==> src/rtl/shift_add_multiplier_pkg.sv <==
// Shared definitions for the shift-add multiplier.
// The divider uses the same state encodings, so values must not change.
//   mult_state_e : IDLE / RUN / DONE encodings
//   cnt_w(n)     : width of an iteration counter that can hold n
package shift_add_multiplier_pkg;

    typedef enum logic [1:0] {
        MULT_IDLE = 2'd0,
        MULT_RUN  = 2'd1,
        MULT_DONE = 2'd2
    } mult_state_e;

    function automatic int cnt_w(input int n);
        return $clog2(n + 1);
    endfunction

endpackage

==> src/rtl/mult_abs.sv <==
// Combinational conditional two's-complement negate.
// Used as |x| on the operands (neg = sign bit) and as -x on the result.
//   neg : negate when 1, pass through when 0
//   val : W-bit input
//   res : W-bit result; -(-2^(W-1)) wraps to 2^(W-1), which is the
//         correct magnitude when res is read as unsigned
module mult_abs #(
    parameter int W = 4
) (
    input  logic         neg,
    input  logic [W-1:0] val,
    output logic [W-1:0] res
);

    assign res = neg ? ((~val) + W'(1)) : val;

endmodule

==> src/rtl/shift_add_multiplier.sv <==
// Sequential shift-add multiplier, one multiplier bit per clock.
// Operands are converted to magnitudes on accept, multiplied unsigned,
// and the sign is reapplied to the 2N-bit result on the edge entering DONE.
//
// Handshakes: a transfer happens on a rising edge where valid && ready.
// in_ready is high only in IDLE; out_valid is high only in DONE and the
// product stays stable until out_ready is seen high.
//
// Ports:
//   clock        : rising-edge clock
//   reset        : asynchronous active-low reset
//   in_valid     : operand pair valid
//   in_ready     : operands can be accepted (IDLE only)
//   multiplicand : operand A, N bits
//   multiplier   : operand B, N bits
//   out_valid    : product valid, held until accepted
//   out_ready    : consumer accepts product
//   product      : A*B, 2N bits
//   busy         : high in RUN or DONE
//   dbg_state    : current FSM state
module shift_add_multiplier
    import shift_add_multiplier_pkg::*;
#(
    parameter int N      = 4,
    parameter int SIGNED = 0
) (
    input  logic             clock,
    input  logic             reset,
    input  logic             in_valid,
    output logic             in_ready,
    input  logic [N-1:0]     multiplicand,
    input  logic [N-1:0]     multiplier,
    output logic             out_valid,
    input  logic             out_ready,
    output logic [2*N-1:0]   product,
    output logic             busy,
    output mult_state_e      dbg_state
);

    localparam int CNT_W     = cnt_w(N);
    localparam bit IS_SIGNED = (SIGNED != 0);

    mult_state_e       state_q, state_d;
    logic [N-1:0]      m_q, m_d;
    logic [N-1:0]      a_q, a_d;
    logic [N-1:0]      q_q, q_d;
    logic              carry_q, carry_d;
    logic              neg_q, neg_d;
    logic [CNT_W-1:0]  count_q, count_d;
    logic              in_ready_q, in_ready_d;
    logic              out_valid_q, out_valid_d;
    logic              busy_q, busy_d;
    logic [2*N-1:0]    product_q, product_d;

    logic [N-1:0]      mcand_mag;
    logic [N-1:0]      mplier_mag;
    logic [2*N-1:0]    prod_signed;
    logic [N:0]        sum;

    mult_abs #(.W(N)) u_abs_a (
        .neg (IS_SIGNED && multiplicand[N-1]),
        .val (multiplicand),
        .res (mcand_mag)
    );

    mult_abs #(.W(N)) u_abs_b (
        .neg (IS_SIGNED && multiplier[N-1]),
        .val (multiplier),
        .res (mplier_mag)
    );

    mult_abs #(.W(2*N)) u_neg_p (
        .neg (neg_q),
        .val ({a_q, q_q}),
        .res (prod_signed)
    );

    always_comb begin
        state_d   = state_q;
        m_d       = m_q;
        a_d       = a_q;
        q_d       = q_q;
        carry_d   = carry_q;
        neg_d     = neg_q;
        count_d   = count_q;
        product_d = product_q;

        // {carry,A} after the conditional add; the shift below consumes it
        sum = q_q[0] ? ({1'b0, a_q} + {1'b0, m_q}) : {carry_q, a_q};

        case (state_q)
            MULT_IDLE: begin
                if (in_valid && in_ready_q) begin
                    state_d = MULT_RUN;
                    m_d     = mcand_mag;
                    q_d     = mplier_mag;
                    a_d     = '0;
                    carry_d = 1'b0;
                    count_d = CNT_W'(N);
                    neg_d   = IS_SIGNED & (multiplicand[N-1] ^ multiplier[N-1]);
                end
            end
            MULT_RUN: begin
                if (count_q == '0) begin
                    state_d   = MULT_DONE;
                    product_d = prod_signed;
                end else begin
                    // {carry,A,Q} >>= 1: carry falls into A's MSB, A's LSB into Q
                    carry_d = 1'b0;
                    a_d     = sum[N:1];
                    q_d     = {sum[0], q_q[N-1:1]};
                    count_d = count_q - CNT_W'(1);
                end
            end
            MULT_DONE: begin
                if (out_valid_q && out_ready) begin
                    state_d = MULT_IDLE;
                end
            end
            default: state_d = MULT_IDLE;
        endcase

        // Status outputs are registered from the next state so they line up
        // with the state register.
        in_ready_d  = (state_d == MULT_IDLE);
        out_valid_d = (state_d == MULT_DONE);
        busy_d      = (state_d != MULT_IDLE);
    end

    always_ff @(posedge clock or negedge reset) begin
        if (!reset) begin
            state_q     <= MULT_IDLE;
            m_q         <= '0;
            a_q         <= '0;
            q_q         <= '0;
            carry_q     <= 1'b0;
            neg_q       <= 1'b0;
            count_q     <= '0;
            in_ready_q  <= 1'b0;
            out_valid_q <= 1'b0;
            busy_q      <= 1'b0;
            product_q   <= '0;
        end else begin
            state_q     <= state_d;
            m_q         <= m_d;
            a_q         <= a_d;
            q_q         <= q_d;
            carry_q     <= carry_d;
            neg_q       <= neg_d;
            count_q     <= count_d;
            in_ready_q  <= in_ready_d;
            out_valid_q <= out_valid_d;
            busy_q      <= busy_d;
            product_q   <= product_d;
        end
    end

    assign in_ready  = in_ready_q;
    assign out_valid = out_valid_q;
    assign busy      = busy_q;
    assign product   = product_q;
    assign dbg_state = state_q;

endmodule

==> config.mk <==
export PLATFORM = asap7
export DESIGN_NAME = shift_add_multiplier
export DESIGN_NICKNAME = d
export VERILOG_FILES = /design/src/rtl/shift_add_multiplier_pkg.sv /design/src/rtl/mult_abs.sv /design/src/rtl/shift_add_multiplier.sv
export SDC_FILE = /design/constraint.sdc
export NUM_CORES = 1
export LEC_CHECK = 0
export ABC_AREA = 1
export BUFFER_PORTS_ARGS = -buffer_cell BUFx2_ASAP7_75t_R
export CORE_MARGIN = 3
export CORE_UTILIZATION = 45
export CORNER = BC
export DETAILED_ROUTE_END_ITERATION = 16
export GPL_TIMING_DRIVEN = 0
export PLACE_DENSITY = 0.68
export SYNTH_ARGS = -nofsm -noshare
export SYNTH_HDL_FRONTEND = slang
export SYNTH_HIERARCHICAL = 1
export SYNTH_MINIMUM_KEEP_SIZE = 0
export SYNTH_SLANG_ARGS = --single-unit
==> constraint.sdc <==
# times in ps, capacitances in fF
create_clock -name clock -period 180 [get_ports clock]
set_clock_uncertainty 20 [all_clocks]
set_input_delay 27 -clock clock [delete_from_list [all_inputs] [get_ports clock]]
set_output_delay 27 -clock clock [all_outputs]
set_load 1 [all_outputs]
* Word level (Yosys, flattened, before mapping)
Cells that the tools add are included.
** Operators by class
- Add/subtract/negate cells :: 2
- Eq/ne operators :: 5
- Mux-type cells :: 17
- Reductions and logical operators :: 10
** Operators with widths (count)
- 4-bit 2-to-1 mux :: 4
- 4-bit case mux with 2 select lines :: 2
- 2-bit 2-to-1 mux :: 3
- 3-bit 2-to-1 mux :: 2
- 2-bit case mux with 3 select lines :: 1
- 3-bit case mux with 2 select lines :: 1
- 4-bit by 4-bit adder with 5-bit output :: 1
- 5-bit 2-to-1 mux :: 1
- 2-bit == test, second input constant :: 2
- 2-bit logical NOT :: 2
- 2-bit != test, second input constant :: 2
- 2-bit AND reduction :: 2
- 2-bit nonzero test :: 2
- 3-bit logical NOT :: 1
- 3-bit AND reduction :: 1
- 3-bit by 1-bit subtractor with 3-bit output, second input constant :: 1
- 2-bit by 1-bit == test with 1-bit output, second input constant :: 1
- 1-bit logical AND :: 2
- 1-bit 2-to-1 mux :: 2
- 1-bit case mux with 2 select lines :: 1
** Word-level totals
- Flip-flop bits (word level) :: 29
- Input bits :: 12
- Output and inout port bits :: 13
- Logic and storage cells :: 44

* Logic depth before layout (Yosys ltp)
Gate-level depths: netlist of the first run.
- Depth in word-level cells :: 4
- Depth in mapped cells :: 7
- Gate-level depth less buffers :: 7

* Hierarchy
Netlist of the first run, hierarchy kept.
** By module, submodules not included
- shift_add_multiplier :: instances 1, cells each 157, area an instance 21.768 µm², sequential area each 10.235 µm²
- mult_abs at u_neg_p :: instances 1, cells each 27, area an instance 3.033 µm², sequential area each 0.000 µm²
- mult_abs at u_abs_a ... :: instances 2, cells each 15, area an instance 1.385 µm², sequential area each 0.000 µm²

* Worst setup path after synthesis of the first run
OpenSTA, ideal clock, no wires.
- Path type :: flip-flop to flip-flop
- Start :: reg state_q[0] (netlist: dbg_state[0])
- End :: reg q_q[1]
- Library setup time :: 14.6 ps
- Arrival time :: 147.9 ps
- Path slack :: -2.5 ps
- Cell stages (with the launch flop) :: 7
- Path buffers :: 2
- Clock period less this slack :: 182.5 ps
- Path through :: DFFASRHQNx1 -> AND4x2 -> BUFx6f -> NOR2x2 -> BUFx6f -> NAND2x1 -> OA21x2
** On the way
- Cells in the longest elaborated chain, start to end :: 3
** RTL lines
- from (decl) :: RTL line shift_add_multiplier.sv:43 : mult_state_e state_q, state_d;
- from (signal assigned) :: RTL line shift_add_multiplier.sv:144 : state_q <= state_d;
- 2-bit by 1-bit == test with 1-bit output or 2-bit logical NOT (tied branches) :: RTL line shift_add_multiplier.sv:91 : case (state_q)
- 2-bit != test (no source line) or 2-bit nonzero test (tied branches)
- 3-bit AND reduction (no source line)
- to (signal assigned) :: RTL line shift_add_multiplier.sv:147 : q_q <= q_d;
- to (decl) :: RTL line shift_add_multiplier.sv:46 : logic [N-1:0] q_q, q_d;
Parallel ways exist; a longest one is shown, timed or not.
A chain may end at the register's enable or synchronous reset.

* Worst setup path after layout of the first run
- Start :: reg count_q[2]
- End :: reg q_q[1]
** On the way
- Cells in the longest elaborated chain, start to end :: 3
** RTL lines
- from (decl) :: RTL line shift_add_multiplier.sv:49 : logic [CNT_W-1:0] count_q, count_d;
- from (signal assigned) :: RTL line shift_add_multiplier.sv:150 : count_q <= count_d;
- 3-bit logical NOT :: RTL line shift_add_multiplier.sv:104 : if (count_q == '0) begin
- 2-bit != test (no source line)
- 3-bit AND reduction (no source line)
Every way passes these cells.

==> out/metrics.yaml, run 1 <==
place_ws_ps: -12.8
ant_nets: 0
worstPathMaxFanout: 5
final-setup-viol-count: 9
synth_top_area_share_pct: 37.1
track_usage_pct: 3.23
die_y_um: 13.8
cp-end-kind: "register"
layout_min_cycle_time_ps: 189
diodes: 0
die_w_um: 13.8
grt_pass1_wl_um: 829
synth_warnings: 35
arrival_ps: 196
clock_latency_ps: 38
startpoint_type: "register"
p_sw_share_pct: 42.6
drtIter0Drc: 33
clkTransAtPathRegs_ps: 33
max-cap-violations: 0
synth_cell_types: 32
rsz0062_at_grt: "true"
timing_worst_setup_path_type: "reg2reg"
hold_viol_final: 0
tightest_slew_ps: 89.8
area_delta_synth_final_pct: 27.9
switching_power_w: 0.000740
cp.required_ps: 187
ys_seq_area_share_pct: 37.1
cts_tree: "done"
status: "finished, violations left"
final_net_count: 314
dieArea_um2: 191
violations: "setup timing"
pwr_density_cell_nw_per_um2: 49300
ys_async_sr_fraction_pct: 100
cts_buffer_depth: 2
ir_worst_vdd_mv: 10.1
cts_buffers: 3
synth_common_cells: "INVx1 (38), DFFASRHQNx1 (27), NAND2x1 (23), AO21x1 (19), NOR2x1 (18)"
routed_via_density: 5.17
hold_ws_ps: 6.14
wl_per_cell_um: 1.41
pwr-share-comb_pct: 65.3
layout-drive-gt1-share_pct: 31.7
cts_sinks: 27
intPower_w: 0.000999
power.share.sequential_pct: 27.2
syn_area_um2: 27.6
rows: 28
fmax_mhz: 5300
rrSetupSlack_ps: -9
fillCellCount: 349
yosysTopAreaCell: "DFFASRHQNx1"
ys_seq_elements: 27
cts_max_level: 1
p_total_w: 0.00174
slew_headroom_pct: 71.9
syn_area_per_cell_um2: 0.129
worstHoldPathType: "in2reg"
synth_area_leaders: "DFFASRHQNx1 (37%), NAND2x1 (7.3%), OAI21x1 (7.2%), AO21x1 (6.0%), INVx1 (6.0%)"
clkPwrFrac_pct: 7.5
fin_ws_ps: -8.58
ios: 25
yosysMostFrequentCell: "INVx1"
finalCritPeriodShare_pct: 105
coreArea_um2: 58.8
synth_flop_cell: "DFFASRHQNx1"
hpwl_um: 386
wl_um: 502
portBuffers: 24
syn_inst: 214
drc: 0
finalMaxSlewViolations: 0
start_util_pct: 46.9
grt_pass1_vias: 1778
dr_total_vias: 1842
gr-total-overflow: 0
root_buffer: "BUFx2"
grt_max_degree: 28
p_leak_nw: 18.0
drtPass1Iterations: 2
place_congestion: 0.531
## routing by layer
| layer | wire length [um] | share of wire (%) | global-route usage (%) | vias up |
|---|---|---|---|---|
| M7 | 0 | 0 | 0 | - |
| M6 | 0 | 0 | 0 | 0 |
| M5 | 14 | 2.8 | 1.10 | 0 |
| M4 | 50 | 10 | 1.14 | 11 |
| M3 | 232 | 46 | 5.97 | 61 |
| M2 | 205 | 41 | 7.49 | 978 |
| M1 | - | - | - | 792 |
## layout make-up
class | instances | area [um2] | area share, %
Buffer | 8 | 0.919 | 2.61
Clock buffer | 4 | 0.452 | 1.28
Inverter | 44 | 2.17 | 6.16
Multi-Input combinational cell | 132 | 14.3 | 40.7
Sequential cell | 27 | 10.2 | 29.0
Tap cell | 56 | 1.63 | 4.63
Tie cell | 36 | 1.57 | 4.47
Timing Repair Buffer | 49 | 3.92 | 11.1
## critical path, cell delays in order, from the launching register on
cell and delay (ps):
DFFASRHQNx1 55, AND3x4 29, NOR2x2 16, NOR2x2 13
BUFx6f 17, NAND2x1 8, OA21x2 17
## cells by family (layout without fill, tap and decap cells)
kind of cell | Yosys count | after routing | synth area share, %
fa+ha+maj | 1 | 1 | 0.740
xor+xnor | 10 | 10 | 6.03
buf+inv | 53 | 105 | 10.9
other cells | 2 | 36 | 0.317
simple gates | 67 | 67 | 23.6
compound gates | 54 | 54 | 21.3
flops | 27 | 27 | 37.1
## cell usage in the layout (no fill, tap or decap), drive strengths merged, types with 5 or more instances in the layout
master     Yosys  final
AO21          19     19
OAI21         17     17
NAND2         25     25
AOI21          5      5
DFFASRHQN     27     27
XOR2           6      6
NOR2          21     21
INV           44     44
TIELO          1      9
TIEHI          1     27
OA21           7      7
AND3          10     10
AND2           5      5
BUF            9     61
## stage by stage
| step | instances | area, um2 | util, % | setup TNS [ps] |
|---|---|---|---|---|
| after CTS | 351 | 34.7 | 59.0 | -26.3 |
| after global routing | 356 | 35.3 | 60.0 | -109 |
| after global placement | 328 | 32.4 | 55.2 | -140 |
| after detailed placement | 328 | 32.4 | 55.2 | -166 |
| after floorplan | 248 | 29.1 | - | -6.89 |
| final | 356 | 35.3 | 60.0 | -31.3 |
## power by group through the flow
stage,registers (W),clock network (W),logic [W]
2_1_floorplan,0.000495,0,0.000842
3_3_place_gp,0.000506,0,0.000973
3_5_place_dp,0.000507,0,0.000978
4_1_cts,0.000473,0.000132,0.00109
5_1_grt,0.000481,0.000138,0.00120
6_report,0.000473,0.000131,0.00114
## worst paths after layout
check                                 from          to  cells past startpoint
max in group asynchronous            reset      a_q[3]                      4
min in group asynchronous            reset  product[2]                      4
setup / recovery                count_q[2]      q_q[1]                      6
hold reg to reg                 count_q[2]  count_q[2]                      1
hold / removal             multiplicand[0]      m_q[0]                      4
setup reg to reg                count_q[2]      q_q[1]                      6
## repair_timing
action / CTS / global route
hold buffers: 9 / 0
pin swaps: 4 / 6
setup buffers: 10 / 5
resized for setup: 6 / 3
setup endpoints to repair: 21 / 19
cloned: 1 / 0
hold endpoints to repair: 33 / 0
## registers in the layout (all words and copies together), names as in the netlist
signal,count
product,8
in_ready,1
count_q,3
m_q,4
q_q,4
a_q,4
busy,1
out_valid,1
dbg_state,1
No activity file was read; power rests on OpenSTA's default activity.
==> inputs of run 2 (changes only) <==
--- a/config.mk
+++ b/config.mk
@@ -6,15 +6,14 @@
 export NUM_CORES = 1
 export LEC_CHECK = 0
 export ABC_AREA = 1
+export ABC_CLOCK_PERIOD_IN_PS = 180
 export BUFFER_PORTS_ARGS = -buffer_cell BUFx2_ASAP7_75t_R
 export CORE_MARGIN = 3
 export CORE_UTILIZATION = 45
 export CORNER = BC
 export DETAILED_ROUTE_END_ITERATION = 16
 export GPL_TIMING_DRIVEN = 0
-export PLACE_DENSITY = 0.68
+export PLACE_DENSITY = 0.69
 export SYNTH_ARGS = -nofsm -noshare
 export SYNTH_HDL_FRONTEND = slang
-export SYNTH_HIERARCHICAL = 1
-export SYNTH_MINIMUM_KEEP_SIZE = 0
 export SYNTH_SLANG_ARGS = --single-unit
==> run 2 against run 1 <==
Compared with the run above: the run still ends with setup timing unresolved; critical path depth increased by 1; worst setup slack improved by 6.3 ps; critical path type unchanged; synthesized cell count decreased by 29%; combinational power decreased by 11%; sequential share of layout area increased by 4.8 points; sequential cell count unchanged; critical endpoint is now a_q[2]; sequential power about the same.
==> out/metrics.yaml, run 2 <==
status: "finished, violations left"
violations: "setup timing"
final_common_cell: "BUFx2"
worst_path_max_delay_cell: "DFFASRHQNx1"
cts_tree: "done"
cts_max_level: 1
min_from: "multiplier[3]"
clock_latency_ps: 39
finalCritPeriodShare_pct: 101
dieArea_um2: 167
grt_max_degree: 28
place_congestion: 0.502
dr_total_vias: 1584
hpwl_um: 328
fmax_mhz: 5490
ir_worst_vdd_mv: 12.0
coreArea_um2: 44.4
largest_reg_flops: 8
layout-drive-gt1-share_pct: 41.7
final-setup-viol-count: 6
synth_warnings: 1
worstHoldPathType: "in2reg"
cp.required_ps: 185
start_util_pct: 48.5
syn_area_per_cell_um2: 0.141
final_net_count: 266
die_w_um: 12.9
ys_async_sr_fraction_pct: 100
worstRegToRegCells: 7
cts_buffer_depth: 2
wl_um: 437
rsz0062_at_grt: "true"
arrival_ps: 188
crit_start: "dbg_state[0]"
die_y_um: 12.9
yosysMostFrequentCell: "DFFASRHQNx1"
drtPass1Iterations: 2
hold_depth: 5
wl_per_cell_um: 1.46
placed_cell_area_um2: 25.9
reg2reg_from: "dbg_state[0]"
max-cap-violations: 0
cts_sinks: 27
grt_pass1_wl_um: 703
final_cells: 300
hold_viol_final: 0
p_leak_nw: 15.2
final_area_um2: 30.2
place_ws_ps: -16.9
placed_cells: 251
slew_headroom_pct: 72.1
synth_flop_cell: "DFFASRHQNx1"
pwr_density_cell_nw_per_um2: 52700
layout_common_cells: "BUFx2 (48), DFFASRHQNx1 (27), TIEHIx1 (27)"
gr-total-overflow: 0
synth_area_leaders: "DFFASRHQNx1 (47%), AO21x1 (6.9%), NOR2x1 (6.5%), NAND2x1 (5.7%), INVx1 (4.5%)"
root_buffer: "BUFx2"
rrSetupSlack_ps: -2
cp-end-kind: "register"
drtIter0Drc: 13
tightest_slew_ps: 89.3
syn_inst: 153
cts_buffers: 3
drc: 0
whs_endpoint: "q_q[3]"
synth_top_area_share_pct: 47.5
ant_nets: 0
clkTransAtPathRegs_ps: 36
startpoint_type: "register"
ys_seq_area_share_pct: 47.5
finalMaxSlewViolations: 0
ios: 25
portBuffers: 24
max_stage_delay_ps: 57
ys_seq_elements: 27
crit_chain: "INVx3, NAND2x2, NOR2x2, BUFx3, OA21x2, OAI21x1, NAND2x1"
diodes: 0
synth_cell_types: 27
layout_min_cycle_time_ps: 182
yosysTopAreaCell: "DFFASRHQNx1"
synth_common_cells: "DFFASRHQNx1 (27), INVx1 (22), AO21x1 (17), NOR2x1 (16), NAND2x1 (14)"
track_usage_pct: 3.20
fin_ws_ps: -2.31
syn_area_um2: 21.5
routed_via_density: 5.28
area_delta_synth_final_pct: 40.3
reg2reg_to: "a_q[2]"
cpLargestDelayFamily: "flip-flops"
finalSetupTns_ps: -5.29
timing_worst_setup_path_type: "reg2reg"
rows: 24
critPathBufInv: 2
grt_pass1_vias: 1542
worstPathMaxFanout: 4
-- run 2: cell types whose count changed in the layout (fill, tap and decap cells not counted), sizes merged, moves of 3 or more --
cell and change:
NAND2 -8, OAI21 -9, INV -13, XOR2 -5, XNOR2 -3, TIELO -9, NAND3 -4, BUF +14
-- run 2: layer usage --
metal / track usage (%) / up-vias / part of all wire, % / wire length (um)
M7: 0 / - / 0 / 0
M6: 0 / 0 / 0 / 0
M5: 1.09 / 0 / 5.7 / 25
M4: 1.22 / 18 / 10 / 44
M3: 6.74 / 72 / 50 / 218
M2: 6.42 / 844 / 34 / 148
M1: - / 650 / - / -
-- run 2: worst max-delay path by stage --
stage,endpoint,slack [ps],depth (start not counted)
floorplan,q_q[1],-7,7
detailed placement,q_q[1],-17,7
global route,a_q[2],-7,7
CTS,a_q[2],-2,7
finish,a_q[2],-2,7
global placement,q_q[1],-15,7
-- run 2: tightest hold or removal path, stage by stage --
cell and delay (ps):
BUFx2 11, BUFx2 12, BUFx2 12, OAI21x1 9, OAI21x1 7
-- run 2: final cells by class --
cell class / count / area [um2]
inverter: 29 / 1.50
timing repair buffer: 69 / 5.61
buffer: 3 / 0.437
fill: 271 / 14.2
sequential: 27 / 10.2
clock buffer: 3 / 0.219
tie: 27 / 1.18
clock inverter: 1 / 0.0875
tap: 48 / 1.40
timing repair inverter: 1 / 0.0729
multi-input combinational: 92 / 9.49
-- run 2: cells by family after synthesis --
kind of cell | Yosys count | share of synthesized area [%]
fa+ha+maj | 1 | 0.947
compound gates | 40 | 19.6
simple gates | 49 | 21.7
other cells | 1 | 0.203
flops | 27 | 47.5
xor+xnor | 2 | 1.49
buf+inv | 33 | 8.59
-- run 2: report_power, final --
part | total, W | switching, W | internal, W | leakage, nW
Sequential | 0.000475 | 0.0000993 | 0.000376 | 3.09
Clock | 0.0000992 | 0.0000721 | 0.0000270 | 0.196
Combinational | 0.00102 | 0.000498 | 0.000523 | 11.9
-- run 2: what timing repair did --
action                                 4_1_cts  5_1_grt
pin swaps                                    5        5
hold buffers                                17        4
endpoints found under the hold margin       36        4
resized for setup                            4        9
setup buffers                               17        6
cloned                                       1        1
setup endpoints to repair                   21       17
-- run 2: stage by stage --
| step | total power [W] | hold slack (ps) | util, % |
|---|---|---|---|
| 6_report | 0.00159 | 4.28 | 68.0 |
| 5_1_grt | 0.00166 | 2.91 | 68.0 |
| 4_1_cts | 0.00153 | 0.0490 | 65.4 |
| 3_5_place_dp | 0.00130 | 19.6 | 58.3 |
| 3_3_place_gp | 0.00129 | 19.1 | 58.3 |
| 2_1_floorplan | 0.00117 | -9.90 | - |
==> inputs of run 3 (changes only) <==
--- a/config.mk
+++ b/config.mk
@@ -8,12 +8,14 @@
 export ABC_AREA = 1
 export ABC_CLOCK_PERIOD_IN_PS = 180
 export BUFFER_PORTS_ARGS = -buffer_cell BUFx2_ASAP7_75t_R
+export CELL_PAD_IN_SITES_DETAIL_PLACEMENT = 1
+export CELL_PAD_IN_SITES_GLOBAL_PLACEMENT = 1
 export CORE_MARGIN = 3
-export CORE_UTILIZATION = 45
+export CORE_UTILIZATION = 41
 export CORNER = BC
 export DETAILED_ROUTE_END_ITERATION = 16
 export GPL_TIMING_DRIVEN = 0
-export PLACE_DENSITY = 0.69
+export PLACE_DENSITY_LB_ADDON = 0.1
 export SYNTH_ARGS = -nofsm -noshare
 export SYNTH_HDL_FRONTEND = slang
 export SYNTH_SLANG_ARGS = --single-unit
==> run 3 against run 2 <==
Compared with the run above: the flow still finishes with violations (setup timing); worst hold slack lost 2.3 ps; total power shrank 1.2%; via count grew 1.3%; combinational power shrank 5%; non-clock buffer count shrank 8; critical path depth shrank 2; largest power group unchanged.
==> out/metrics.yaml, run 3 (synthesis results as in run 2) <==
cts_buffer_depth: 2
die_y_um: 13.2
p_sw_share_pct: 42.3
startpoint_type: "register"
ir_worst_vdd_mv: 9.74
hpwl_um: 352
whs_endpoint: "m_q[1]"
finalCritPeriodShare_pct: 102
final_cells: 294
cts_buffers: 3
cts_sinks: 27
drtIter0Drc: 27
p_leak_nw: 14.7
cts_tree: "done"
root_buffer: "BUFx2"
switching_power_w: 0.000666
fin_ws_ps: -3.77
route.m4.wl_um: 38
start_util_pct: 44.5
gr-total-overflow: 0
layout_common_cells: "BUFx2 (44), DFFASRHQNx1 (27), TIEHIx1 (27)"
clock_latency_ps: 38
dr_total_vias: 1605
reg2reg_from: "m_q[0]"
clkPwrFrac_pct: 8.3
violations: "setup timing"
p_total_w: 0.00158
status: "finished, violations left"
power.share.sequential_pct: 30.2
placed_cell_area_um2: 26.0
rrSetupSlack_ps: -4
grt_pass1_vias: 1614
layout_min_cycle_time_ps: 184
grt_pass1_wl_um: 787
place_congestion: 0.509
m2_length_um: 170
dr_wl_m3_um: 265
pwr_density_cell_nw_per_um2: 53300
final-setup-viol-count: 8
fillCellCount: 403
routed_via_density: 5.46
track_usage_pct: 3.41
clkTransAtPathRegs_ps: 33
finalMaxSlewViolations: 0
wl_per_cell_um: 1.68
final_common_cell: "BUFx2"
die_w_um: 13.2
hold_depth: 4
place_ws_ps: -16.8
fmax_mhz: 5440
slew_headroom_pct: 72.5
hold_viol_final: 0
placed_cells: 253
wl_um: 493
grt_max_degree: 28
ios: 25
final_net_count: 258
worstRegToRegCells: 5
cts_max_level: 1
timing_worst_setup_path_type: "reg2reg"
drtPass1Iterations: 2
portBuffers: 24
max-cap-violations: 0
arrival_ps: 190
area_delta_synth_final_pct: 37.3
pwr-share-comb_pct: 61.5
largest_reg_flops: 8
intPower_w: 0.000910
layout-drive-gt1-share_pct: 39.3
tightest_slew_ps: 87.9
rsz0062_at_grt: "true"
reg2reg_to: "a_q[0]"
worstPathMaxFanout: 2
diodes: 0
min_from: "multiplicand[1]"
coreArea_um2: 48.5
cp-end-kind: "register"
cp.required_ps: 187
worstHoldPathType: "in2reg"
drc: 0
final_area_um2: 29.6
dieArea_um2: 176
rows: 25
finalSetupTns_ps: -16.1
ant_nets: 0
[run 3: changes by cell type in the layout (fill, tap and decap cells not counted), sizes merged]
cell  before  now
BUF       75   68
INV       31   30
[run 3: layout make-up]
type	count	area [um2]	area share (%)
tie cells	27	1.18	3.99
flip-flops and latches	27	10.2	34.6
multi-input cells	92	9.48	32.0
well taps	50	1.46	4.93
clock buffers	4	0.452	1.53
inverters	29	1.49	5.03
repair buffers	61	4.80	16.2
repair inverters	1	0.0583	0.197
plain buffers	3	0.437	1.48
[run 3: critical path, stage by stage, from the launching register on]
cell,delay [ps]
DFFASRHQNx1,51
NOR2x1,13
INVx1,11
FAx1,39
OA21x2,22
AO22x2,16
[run 3: routing by layer]
layer	vias to the layer above	global-route usage, %	share of wire [%]
M1	634	-	-
M2	877	6.60	34
M3	76	7.51	54
M4	18	1.20	7.7
M5	0	1.04	3.9
M6	0	0	0
M7	-	0	0
[run 3: repair_timing]
| action | CTS | global route |
|---|---|---|
| resized for setup | 4 | 4 |
| hold endpoints to repair | 36 | 0 |
| setup endpoints to repair | 21 | 20 |
| setup buffers | 17 | 2 |
| hold buffers | 17 | 0 |
| gates cloned | 1 | 1 |
| pin swaps | 7 | 3 |
[run 3: how the worst max path moves through the flow]
stage | slack (ps) | depth (start not counted) | from | to
5_1_grt | -9 | 7 | dbg_state[0] | q_q[2]
6_report | -4 | 5 | m_q[0] | a_q[0]
4_1_cts | -2 | 7 | dbg_state[0] | a_q[2]
3_3_place_gp | -15 | 7 | count_q[0] | q_q[1]
2_1_floorplan | -7 | 7 | count_q[0] | q_q[1]
3_5_place_dp | -17 | 7 | count_q[0] | q_q[1]
[run 3: metrics by stage]
step / utilization [%] / hold slack [ps]
floorplan: - / -9.90
global placement: 53.5 / 19.1
detailed placement: 53.5 / 20.7
CTS: 60.4 / 1.23
global route: 61.0 / 0.402
finish: 61.0 / 1.93
[run 3: power groups by stage]
stage                     logic, W  clock network [W]  registers (W)
final                     0.000970           0.000130       0.000476
after global routing       0.00102           0.000138       0.000482
after CTS                 0.000959           0.000132       0.000475
after detailed placement  0.000805                  0       0.000507
after global placement    0.000791                  0       0.000502
after floorplan           0.000680                  0       0.000491
